## config.mk

```make
export PLATFORM = ihp-sg13g2
export DESIGN_NAME = seq_div_16bit
export DESIGN_NICKNAME = d
export VERILOG_FILES = /design/src/rtl/seq_div_16bit.sv
export SDC_FILE = /design/constraint.sdc
export NUM_CORES = 1
export LEC_CHECK = 0
export BUFFER_PORTS_ARGS = -buffer_cell sg13g2_buf_4
export CORE_ASPECT_RATIO = 1.75
export CORE_MARGIN = 24
export CORE_UTILIZATION = 60
export DETAILED_ROUTE_END_ITERATION = 7
export PLACE_DENSITY = 0.89
export SYNTH_ARGS = -nofsm -noshare
export SYNTH_HDL_FRONTEND = slang
export SYNTH_SLANG_ARGS = --single-unit
```

## constraint.sdc

```tcl
create_clock -name clk -period 4.4 [get_ports clk]
set_clock_uncertainty 0.15 [all_clocks]
set_input_delay 0.44 -clock clk [delete_from_list [all_inputs] [get_ports clk]]
set_output_delay 0.44 -clock clk [all_outputs]
set_load 0.05 [all_outputs]
```

## src/rtl/seq_div_16bit.sv

```systemverilog
// Iterative restoring divider: one quotient bit per clock, WIDTH iterations.
// Define SEQ_DIV_SIGNED_EN for two's-complement operands (sign-magnitude wrap around the unsigned core).
module seq_div_16bit #(
  parameter int unsigned WIDTH = 16
) (
  input  logic             clk,
  input  logic             rst,
  input  logic             start,
  input  logic [WIDTH-1:0] dividend,
  input  logic [WIDTH-1:0] divisor,
  output logic             busy,
  output logic             done,
  output logic [WIDTH-1:0] quotient,
  output logic [WIDTH-1:0] remainder,
  output logic             div_by_zero
);

  localparam int unsigned     CW   = (WIDTH > 1) ? $clog2(WIDTH) : 1;
  localparam logic [CW-1:0]   LAST = CW'(WIDTH - 1);
  localparam logic [WIDTH-1:0] ONE = WIDTH'(1);

  typedef enum logic [1:0] {IDLE, RUN, DONE} state_t;

  state_t           state_q;
  logic [WIDTH:0]   p_q, p_d;
  logic [WIDTH-1:0] q_q, q_d, d_q;
  logic [CW-1:0]    cnt_q;
  logic             busy_q, done_q, dbz_q;
  logic [WIDTH-1:0] quo_q, rem_q;

  logic [WIDTH:0]   trial_a, trial_b, trial_g, trial_p, trial_t;
  logic [WIDTH+1:0] carry;
  logic             borrow;
  logic [WIDTH-1:0] dvd_mag, dvs_mag, quo_fin, rem_fin;

`ifdef SEQ_DIV_SIGNED_EN
  logic neg_quo_q, neg_rem_q;
`endif

  // Trial subtract a + ~b + 1 built from explicit generate/propagate terms
  always_comb begin
    trial_a  = {p_q[WIDTH-1:0], q_q[WIDTH-1]};
    trial_b  = ~{1'b0, d_q};
    trial_g  = trial_a & trial_b;
    trial_p  = trial_a ^ trial_b;
    carry    = '0;
    carry[0] = 1'b1;
    for (int unsigned i = 0; i <= WIDTH; i++) begin
      carry[i+1] = trial_g[i] | (trial_p[i] & carry[i]);
    end
    trial_t = trial_p ^ carry[WIDTH:0];
    borrow  = trial_t[WIDTH];
    p_d     = borrow ? trial_a : trial_t;
    q_d     = {q_q[WIDTH-2:0], ~borrow};
  end

  always_comb begin
`ifdef SEQ_DIV_SIGNED_EN
    dvd_mag = dividend[WIDTH-1] ? (~dividend + ONE) : dividend;
    dvs_mag = divisor[WIDTH-1]  ? (~divisor + ONE)  : divisor;
    quo_fin = neg_quo_q ? (~q_d + ONE) : q_d;
    rem_fin = neg_rem_q ? (~p_d[WIDTH-1:0] + ONE) : p_d[WIDTH-1:0];
`else
    dvd_mag = dividend;
    dvs_mag = divisor;
    quo_fin = q_d;
    rem_fin = p_d[WIDTH-1:0];
`endif
  end

  always_ff @(posedge clk) begin
    if (rst) begin
      state_q <= IDLE;
      busy_q  <= 1'b0;
      done_q  <= 1'b0;
      dbz_q   <= 1'b0;
      quo_q   <= '0;
      rem_q   <= '0;
      p_q     <= '0;
      q_q     <= '0;
      d_q     <= '0;
      cnt_q   <= '0;
`ifdef SEQ_DIV_SIGNED_EN
      neg_quo_q <= 1'b0;
      neg_rem_q <= 1'b0;
`endif
    end else begin
      case (state_q)
        IDLE: begin
          done_q <= 1'b0;
          if (start) begin
            p_q   <= '0;
            q_q   <= dvd_mag;
            d_q   <= dvs_mag;
            cnt_q <= '0;
`ifdef SEQ_DIV_SIGNED_EN
            neg_quo_q <= dividend[WIDTH-1] ^ divisor[WIDTH-1];
            neg_rem_q <= dividend[WIDTH-1];
`endif
            if (divisor == '0) begin
              // Zero divisor skips RUN entirely and reports from here
              state_q <= DONE;
              done_q  <= 1'b1;
              dbz_q   <= 1'b1;
              quo_q   <= '1;
              rem_q   <= dividend;
            end else begin
              state_q <= RUN;
              busy_q  <= 1'b1;
              dbz_q   <= 1'b0;
            end
          end
        end
        RUN: begin
          p_q   <= p_d;
          q_q   <= q_d;
          cnt_q <= cnt_q + CW'(1);
          if (cnt_q == LAST) begin
            state_q <= DONE;
            busy_q  <= 1'b0;
            done_q  <= 1'b1;
            quo_q   <= quo_fin;
            rem_q   <= rem_fin;
          end
        end
        DONE: begin
          done_q  <= 1'b0;
          state_q <= IDLE;
        end
        default: state_q <= IDLE;
      endcase
    end
  end

  assign busy        = busy_q;
  assign done        = done_q;
  assign quotient    = quo_q;
  assign remainder   = rem_q;
  assign div_by_zero = dbz_q;

endmodule
```

==> metrics, run 1 <==
Avg Vias per Cell 6.14; maximum vdd drop approximately 0.0018 V; top cells by instance count after synthesis nand2_1, dfrbpq_1, a21oi_1; max-slew headroom at the worst pin 0.796; total number of H-tree levels 4; Starting DRT DRC Count roughly 340; multiplexer area fraction after synthesis 0.0115; worst path arrival time ~3.1 ns; buffer cell driving the clock tree root buf_8; average cell area after synthesis 14.5 sq um; slew at the pin with the worst max-slew slack 0.511 ns; count of endpoints failing setup in the final report 0; complex-gate fraction of the synthesized area 0.166; combinational family with the most area after synthesis simple AND/OR/NAND/NOR gates; basic-gate share of the synthesized area counting and, or, nand and nor cells 0.268; standby leakage power around 300 nW; Crit Path Max Fanout 8; Gate power share 0.133; worst setup path category flop to flop; maxcap violations 0; outcome finished with violations; vias between 5k and 6k; post-synthesis instance total roughly 660; worst path required time ~4.4 ns; clock input transition at the sequential cells of the worst setup and hold paths 0.03 ns; total grt overflow 0; Clock Power Share 0.355; Hold WS roughly 0.15 ns; Pre-Repair DR Iteration Count 5; die extent in y 215 um; class of the worst hold path input pin to flop; initial antenna violation count 0; global-route wire length before repair 32000 um; cts-stage hold buffer count 0; final antenna-violating net count 0; total of cells resized after clock tree synthesis 0; violations in the final reports max-fanout violations; most common cell in the netlist nand2_1; area growth from synthesis to layout 23.4%; starting density of the core 0.619; kind of capture point of the worst setup path flop; buffers inserted during post-CTS setup optimization 0; total detailed-routing wirelength slightly above 20000 um; number of warnings printed during yosys synthesis 1; Filler Cell Count ~700; power dissipated by switching net loads between 0.0004 and 0.0005 W; maximum clock insertion buffer count 2; pwr/cell area ~190 nW/um^2; Routed Metal4 length between 2000 and 2500 um; Period Utilization, post-route 0.708; Inserted Clock Buffers 17; most used flip-flop cell after synthesis dfrbpq_1; pins over their fanout limit 1; number of nets in the finished design around 900; kind of launch point of the worst setup path flop; row cnt 43; CTS tree done; area taken by multi-input logic gates 4530 sq um; synth top area cells dfrbpq_1, nand2_1, a21oi_1, o21ai_1, nor2_1; number of storage elements in the synthesis netlist about 90; cell accounting for the most synthesized area dfrbpq_1; fraction of layout cells with a size suffix above 1 0.111; minimum period implied by the final worst setup slack about 3.1 ns; final antenna diode count 0; Metal2 Wirelength between 10000 and 15000 um; Chip Width between 100 and 150 um; final hold violation count 0; RSZ-0062 raised after global routing no; share of the synthesized area in the top cell type 0.454; placer's final routability congestion estimate between 0.5 and 0.6; largest net degree at the start of global routing 17; mapped cell area slightly below 10000 sq um; pins over their slew limit 0; GRT Overall Usage 0.0937; cell-internal power around 0.0018 W; tap cell count 0; final routed DRC violation total 0; xor-xnor portion of the synthesized cell area 0.0257; Die ar. 30900 sq um; number of global-route vias before repair between 4k and 5k; footprint of the flip-flops and latches roughly 4400 sq um; Setup TNS Final 0 ns; Sw Share 0.203; average wire length per cell after detail routing between 20 and 25 um; core footprint between 15000 and 20000 sq um; io pins 70; clock latency on the worst-skew pair 0.30 ns; Metal3 Routed Length ~7500 um; # clock sinks about 90; highest achievable clock rate around 320 MHz; quantity of I/O buffers inserted on ports a little under 70; distinct cell type count after synthesis 36; estimated wirelength of the detail-placed design about 16000 um; Flop pwr share 0.512; sequential fraction of the synthesis area 0.454
[placed cells by master (no fill, tap or decap), types with 5 or more instances in the layout]
master,netlist,final
xor2_1,6,6
buf_1,35,51
o21ai_1,61,61
nand2b_1,18,18
nand4_1,5,5
nor2_1,62,62
xnor2_1,11,11
nand2_1,114,114
buf_16,0,16
dfrbpq_1,89,89
and3_1,13,13
a21oi_1,87,87
nor3_1,39,39
a221oi_1,10,10
nand3b_1,5,5
buf_4,7,69
nand3_1,11,11
inv_1,25,32
nor2b_1,16,16
tiehi,1,89
nor4_1,9,9
mux2_1,5,5
[layout make-up]
cell class / instances / area share
multi-input cells: 495 / 0.383
flip-flops and latches: 89 / 0.368
repair buffers: 120 / 0.116
clock buffers: 17 / 0.0632
tie cells: 89 / 0.0545
inverters: 27 / 0.0127
clock inverters: 7 / 0.00322
[routing by layer]
metal   vias up  track usage  share of wire
Metal1     2587            -              -
Metal2     2316        0.262           0.54
Metal3      281        0.116           0.36
Metal4        0       0.0139           0.10
Metal5        -            0              0
[registers in the layout, indices dropped and copies added (netlist names)]
name         count
div_by_zero      1
p_q             16
done             1
state_q          2
busy             1
q_q             16
quotient        16
remainder       16
cnt_q            4
d_q             16
[per-stage QoR]
step | utilization | std cells | setup WS [ns] | cell area, sq um | total power (W)
floorplan | - | 751 | 2.14 | 10200 | 0.00140
global placement | 0.712 | 820 | 1.51 | 11100 | 0.00145
detailed placement | 0.712 | 820 | 1.38 | 11100 | 0.00146
CTS | 0.763 | 844 | 1.33 | 11800 | 0.00226
global route | 0.763 | 844 | 1.10 | 11800 | 0.00233
finish | 0.763 | 844 | 1.28 | 11800 | 0.00226
[kinds of logic after synthesis]
group           Yosys count
simple gates            305
compound gates          167
flops                    89
buf+inv                  78
xor+xnor                 17
mux                       6
other cells               1
[critical path, cell delays in order (launching register included)]
cell	delay, ns
dfrbpq_1	0.20
nor2b_2	0.16
nor3_1	0.07
or4_1	0.29
a221oi_1	0.28
o21ai_1	0.27
or4_1	0.26
and3_1	0.09
a221oi_1	0.42
buf_1	0.27
buf_1	0.19
and3_1	0.17
o21ai_1	0.07
a21oi_1	0.08
[power by group through the flow]
stage                     registers [W]  clock network [W]  logic [W]
after floorplan                 0.00116                  0   0.000243
after global placement          0.00117                  0   0.000280
after detailed placement        0.00117                  0   0.000291
after CTS                       0.00116           0.000808   0.000294
after global routing            0.00116           0.000839   0.000329
final                           0.00116           0.000802   0.000301
[final timing paths]
check / start / to / slack, ns / depth (start not counted)
max: p_q[0] / remainder[11] / 1.28 / 13
min: rst / remainder[1] / 0.15 / 2
max reg2reg: p_q[0] / remainder[11] / 1.28 / 13
min reg2reg: d_q[12] / d_q[12] / 0.15 / 2
Power figures use the tool's default switching activity.
==> run 2, diff against run 1 <==
--- a/config.mk
+++ b/config.mk
@@ -8,9 +8,9 @@
 export BUFFER_PORTS_ARGS = -buffer_cell sg13g2_buf_4
 export CORE_ASPECT_RATIO = 1.75
 export CORE_MARGIN = 24
-export CORE_UTILIZATION = 60
+export CORE_UTILIZATION = 53
 export DETAILED_ROUTE_END_ITERATION = 7
-export PLACE_DENSITY = 0.89
+export PLACE_DENSITY = 0.83
 export SYNTH_ARGS = -nofsm -noshare
 export SYNTH_HDL_FRONTEND = slang
 export SYNTH_SLANG_ARGS = --single-unit
==> constraint.sdc (replaced) <==
create_clock -name clk -period 2.83 [get_ports clk]
set_clock_uncertainty 0.15 [all_clocks]
set_input_delay 0.283 -clock clk [delete_from_list [all_inputs] [get_ports clk]]
set_output_delay 0.283 -clock clk [all_outputs]
set_load 0.05 [all_outputs]
==> run 2 against run 1 <==
Compared with the run above: the flow still finishes with violations (max-fanout violations); clock-buffer cell count unchanged; maximum frequency up 19%; worst hold slack worse by 0.14 ns; global-route usage down 1.1 points; via count up 0.12%; final area up 2.5%; clock power up 55%; non-clock buffer count up 20; sequential power up 55%; combinational power up 64%; worst setup slack worse by 1.1 ns; highest routed layer unchanged.
==> metrics, run 2 (synthesis gave the netlist of run 1 again) <==
highest achievable clock rate ~380 MHz; vias 5190; maximum vdd drop approximately 0.014 V; outcome finished with violations; final hold violation count 0; total detailed-routing wirelength approximately 20000 um; RSZ-0062 raised after global routing no; FF-to-FF End remainder[3]; violations in the final reports max-fanout violations; row cnt 46; Crit Path Max Fanout 8; core footprint around 18000 sq um; starting density of the core 0.545; Period Utilization, post-route 0.925; average wire length per cell after detail routing between 20 and 25 um; pins over their fanout limit 1; initial antenna violation count 0; clock input transition at the sequential cells of the worst setup and hold paths around 0.03 ns; Hold WS approximately 0.012 ns; buffer cell driving the clock tree root buf_8; global-route wire length before repair ~32000 um; CTS tree done; pins over their slew limit 0; Die ar. 33900 sq um; number of nets in the finished design 894; Avg Vias per Cell between 6 and 7; maximum clock insertion buffer count 2; count of cells along the worst hold path 3; placer's final routability congestion estimate between 0.5 and 0.6; estimated wirelength of the detail-placed design 16200 um; sink of the worst hold path d_q[3]; die extent in y between 200 and 250 um; slew at the pin with the worst max-slew slack 0.397 ns; Chip Width 150 um; Inserted Clock Buffers 17; # clock sinks just under 90; maxcap violations 0; Starting DRT DRC Count roughly 400; largest net degree at the start of global routing 17; class of the worst hold path input pin to flop; most common cell after layout, fill and taps aside nand2_1; origin of the critical flop-to-flop path p_q[0]; pwr/cell area 291 nW/um^2; standby leakage power between 400 and 500 nW; setup slack, reg-to-reg 0.21 ns; total number of H-tree levels 4; number of global-route vias before repair 4907; Pre-Repair DR Iteration Count 4; total of cells resized after clock tree synthesis 0; final antenna diode count 0; final antenna-violating net count 0; worst setup path category flop to flop; Routed Metal4 length 1660 um; io pins 70; count of endpoints failing setup in the final report 0; clock latency on the worst-skew pair around 0.30 ns; Filler Cell Count 870; area growth from synthesis to layout 26.4%; total grt overflow 0; GRT Overall Usage 0.0823; fraction of layout cells with a size suffix above 1 0.113; startpoint of the lowest-slack hold path divisor[3]; final routed DRC violation total 0; leading cell types in the layout, fill and taps excluded nand2_1, dfrbpq_1, tiehi; Setup TNS Final 0 ns; max-slew headroom at the worst pin 0.842; kind of capture point of the worst setup path flop; power consumption 0.00353 W; Metal2 Wirelength roughly 11000 um; minimum period implied by the final worst setup slack ~2.6 ns; worst path required time approximately 2.9 ns; tap cell count 0; Metal3 Routed Length ~7700 um; kind of launch point of the worst setup path flop; quantity of I/O buffers inserted on ports 69; worst path arrival time approximately 2.7 ns; Worst Reg-to-Reg Cells 14
==> run 2: power breakdown <==
part	switching [W]	internal [W]
logic	0.000287	0.000206
clock network	0.000384	0.000853
registers	0.0000339	0.00177
total	0.000704	0.00283
==> run 2: routing by layer <==
metal,global-route usage,share of wire,up-vias
Metal1,-,-,2634
Metal2,0.220,0.53,2316
Metal3,0.113,0.38,240
Metal4,0.00813,0.083,0
Metal5,0,0,-
==> run 2: worst max-delay path by stage <==
stage                                to    from  slack, ns  cells after the start
after global routing             p_q[2]  p_q[0]       0.03                     14
final                      remainder[3]  p_q[0]       0.21                     14
after floorplan           remainder[10]  p_q[0]       0.57                     14
after detailed placement   remainder[3]  p_q[0]       0.13                     13
after CTS                        p_q[0]  p_q[0]       0.12                     13
after global placement     remainder[3]  p_q[0]       0.28                     13
==> run 2: layout make-up <==
type	count	area [sq um]	area share
Clock buffer	17	749	0.0617
Clock inverter	7	38.1	0.00314
Multi-Input combinational cell	495	4530	0.373
Tie cell	89	646	0.0532
Inverter	27	151	0.0124
Sequential cell	89	4360	0.359
Timing Repair Buffer	140	1670	0.137
==> run 2: repair_timing <==
action / in CTS / in global routing
hold buffers: 4 / 10
setup buffers: 0 / 4
setup endpoints to repair: 0 / 19
hold endpoints to repair: 6 / 10
==> run 2: worst max-delay path, cell delays in order, from the launching register on <==
cell and delay, ns:
dfrbpq_1 0.21, nor2b_2 0.15, nor3_1 0.06, or4_1 0.28, a221oi_1 0.24, o21ai_1 0.09, buf_2 0.11, or4_1 0.22
and3_1 0.10, a221oi_1 0.21, buf_1 0.17, buf_1 0.18, a21oi_1 0.12, o21ai_1 0.13, a21oi_1 0.08
==> run 2: per-stage QoR <==
stage	instance area [sq um]	utilization	std cells	setup slack (ns)
2_1_floorplan	10200	-	751	0.574
3_3_place_gp	11100	0.630	822	0.279
3_5_place_dp	11100	0.630	822	0.132
4_1_cts	11900	0.678	850	0.116
5_1_grt	12100	0.689	864	0.0278
6_report	12100	0.689	864	0.212
==> run 3, diff against run 2 <==
==> config.mk (replaced) <==
export PLATFORM = ihp-sg13g2
export DESIGN_NAME = seq_div_16bit
export DESIGN_NICKNAME = d
export VERILOG_FILES = /design/src/rtl/seq_div_16bit.sv
export SDC_FILE = /design/constraint.sdc
export NUM_CORES = 1
export LEC_CHECK = 0
export BUFFER_PORTS_ARGS = -buffer_cell sg13g2_buf_2
export CORE_ASPECT_RATIO = 1.75
export CORE_MARGIN = 24
export CORE_UTILIZATION = 59
export CTS_CLUSTER_DIAMETER = 80
export DETAILED_ROUTE_END_ITERATION = 7
export PLACE_DENSITY = 0.87
export SYNTH_ARGS = -nofsm -noshare
export SYNTH_HDL_FRONTEND = slang
export SYNTH_SLANG_ARGS = --single-unit
==> constraint.sdc (replaced) <==
create_clock -name clk -period 2.6 [get_ports clk]
set_clock_uncertainty 0.15 [all_clocks]
set_input_delay 0.26 -clock clk [delete_from_list [all_inputs] [get_ports clk]]
set_output_delay 0.26 -clock clk [all_outputs]
set_load 0.05 [all_outputs]
==> run 3 against run 2 <==
Compared with the run above: the run still ends with max-fanout violations unresolved; non-clock buffer count increased by 11; wire length is 6.1% higher; clock power up 9%; critical path depth down 1; global-route usage grew 0.78 points; worst setup slack got worse by 0.14 ns; first-iteration DRC count up 14%; die area shrank 7.5%; combinational power rose by 13%; final area down 2.8%; via count increased by 4.9%; clock-buffer cell count unchanged; critical endpoint is now remainder[10].
==> metrics, run 3 (synthesis gave the netlist of run 1 again) <==
outcome finished with violations; violations in the final reports max-fanout violations; io pins 70; final routed DRC violation total 0; dpl cells 830; GRT Overall Usage 0.0901; total grt overflow 0; launch point of the critical path p_q[0]; Worst Reg-to-Reg Cells 13; placer's final routability congestion estimate about 0.56; worst setup path category flop to flop; final hold violation count 0; number of global-route vias before repair about 4.9k; worst path required time ~2.6 ns; kind of capture point of the worst setup path flop; global-route wire length before repair ~32000 um; Crit Path Max Fanout 8; pins over their slew limit 0; number of nets in the finished design about 900; Pre-Repair DR Iteration Count 4; maximum clock insertion buffer count 2; Filler Cell Count ~700; leading cell types in the layout, fill and taps excluded nand2_1, dfrbpq_1, tiehi; pins over their fanout limit 1; non-filler instance count after layout 875; FF-to-FF End remainder[10]; # clock sinks 89; estimated wirelength of the detail-placed design between 15000 and 20000 um; quantity of I/O buffers inserted on ports around 70; Setup TNS Final 0 ns; minimum period implied by the final worst setup slack about 2.5 ns; count of endpoints failing setup in the final report 0; starting density of the core 0.615; most common cell after layout, fill and taps aside nand2_1; largest net degree at the start of global routing 17; Avg Vias per Cell 6.22; buffer cell driving the clock tree root buf_8; end point of the critical path remainder[10]; row cnt 43; CTS tree done; class of the worst hold path input pin to flop; standby leakage power a little over 300 nW; Chip Width about 140 um; highest achievable clock rate between 300 and 400 MHz; worst path arrival time about 2.6 ns; initial antenna violation count 0; average wire length per cell after detail routing between 20 and 25 um; clock input transition at the sequential cells of the worst setup and hold paths around 0.030 ns; max-slew headroom at the worst pin 0.833; clock latency on the worst-skew pair around 0.30 ns; pwr/cell area roughly 330 nW/um^2; kind of launch point of the worst setup path flop; area growth from synthesis to layout 22.9%; vias roughly 5.4k; final antenna diode count 0; maximum vdd drop ~0.003 V; setup slack, reg-to-reg 0.07 ns; Die ar. around 31000 sq um; core footprint about 16000 sq um; origin of the critical flop-to-flop path p_q[0]; maxcap violations 0; final antenna-violating net count 0; die extent in y about 220 um; placed standard-cell area ~11000 sq um; slew at the pin with the worst max-slew slack ~0.42 ns; total number of H-tree levels 4; Starting DRT DRC Count roughly 460; total detailed-routing wirelength about 21000 um; Inserted Clock Buffers 17; Period Utilization, post-route 0.973; fraction of layout cells with a size suffix above 1 0.118; post-route cell area roughly 12000 sq um; tap cell count 0
-- run 3: cell count changes in the layout (fill, tap and decap cells not counted), moves of 2 or more --
cell           before  now
nor2b_1            16   14
dlygate4sd3_1      14    8
buf_2               3   74
buf_1              53   68
nor2b_2             1    3
buf_4              69    1
-- run 3: report_power, final --
| group | switching, W | internal (W) |
|---|---|---|
| combinational | 0.000336 | 0.000220 |
| sequential | 0.0000367 | 0.00192 |
| clock | 0.000425 | 0.000928 |
| total | 0.000797 | 0.00307 |
-- run 3: how the worst min path moves through the flow --
stage	end	cells past startpoint	from
6_report	d_q[8]	3	divisor[8]
5_1_grt	d_q[10]	3	divisor[10]
4_1_cts	q_q[0]	2	rst
3_5_place_dp	remainder[15]	2	remainder[15]
3_3_place_gp	remainder[13]	2	remainder[13]
2_1_floorplan	p_q[13]	2	p_q[13]
-- run 3: stage by stage --
| stage | hold slack [ns] | total power, W | setup slack [ns] | util |
|---|---|---|---|---|
| floorplan | 0.122 | 0.00237 | 0.344 | - |
| detailed placement | 0.139 | 0.00247 | 0.0151 | 0.690 |
| global placement | 0.139 | 0.00244 | 0.137 | 0.690 |
| finish | 0.0117 | 0.00387 | 0.0711 | 0.756 |
| CTS | 0.00159 | 0.00383 | 0.00815 | 0.748 |
| global route | 0.00506 | 0.00399 | -0.0461 | 0.756 |
-- run 3: layer usage --
metal / global-route usage / vias to the layer above / wire length (um)
Metal2: 0.259 / 2428 / 11500
Metal4: 0.00688 / 4 / 2340
Metal1: - / 2655 / -
Metal5: 0 / - / 44
Metal3: 0.112 / 359 / 7450
-- run 3: layout make-up --
| class | count | area (sq um) | area share |
|---|---|---|---|
| clock buffer | 17 | 749 | 0.0635 |
| multi-input combinational | 495 | 4550 | 0.385 |
| clock inverter | 7 | 38.1 | 0.00323 |
| tie | 89 | 646 | 0.0547 |
| timing repair buffer | 151 | 1310 | 0.111 |
| inverter | 27 | 151 | 0.0128 |
| sequential | 89 | 4360 | 0.370 |
-- run 3: what timing repair did --
action / in CTS / in global routing
pin swaps: 1 / 4
hold buffers: 8 / 0
gates resized for setup: 0 / 8
endpoints found under the setup margin: 2 / 28
setup buffers: 0 / 13
hold endpoints to repair: 8 / 0
-- run 3: worst max-delay path, cell delays in order (launching register included) --
cell,delay (ns)
dfrbpq_1,0.21
nand2b_2,0.12
a21oi_1,0.09
or4_1,0.25
a221oi_1,0.23
o21ai_1,0.18
buf_1,0.12
o21ai_1,0.11
nand4_1,0.12
a221oi_1,0.19
buf_4,0.18
nand4_1,0.18
mux2_1,0.19
a21oi_2,0.07
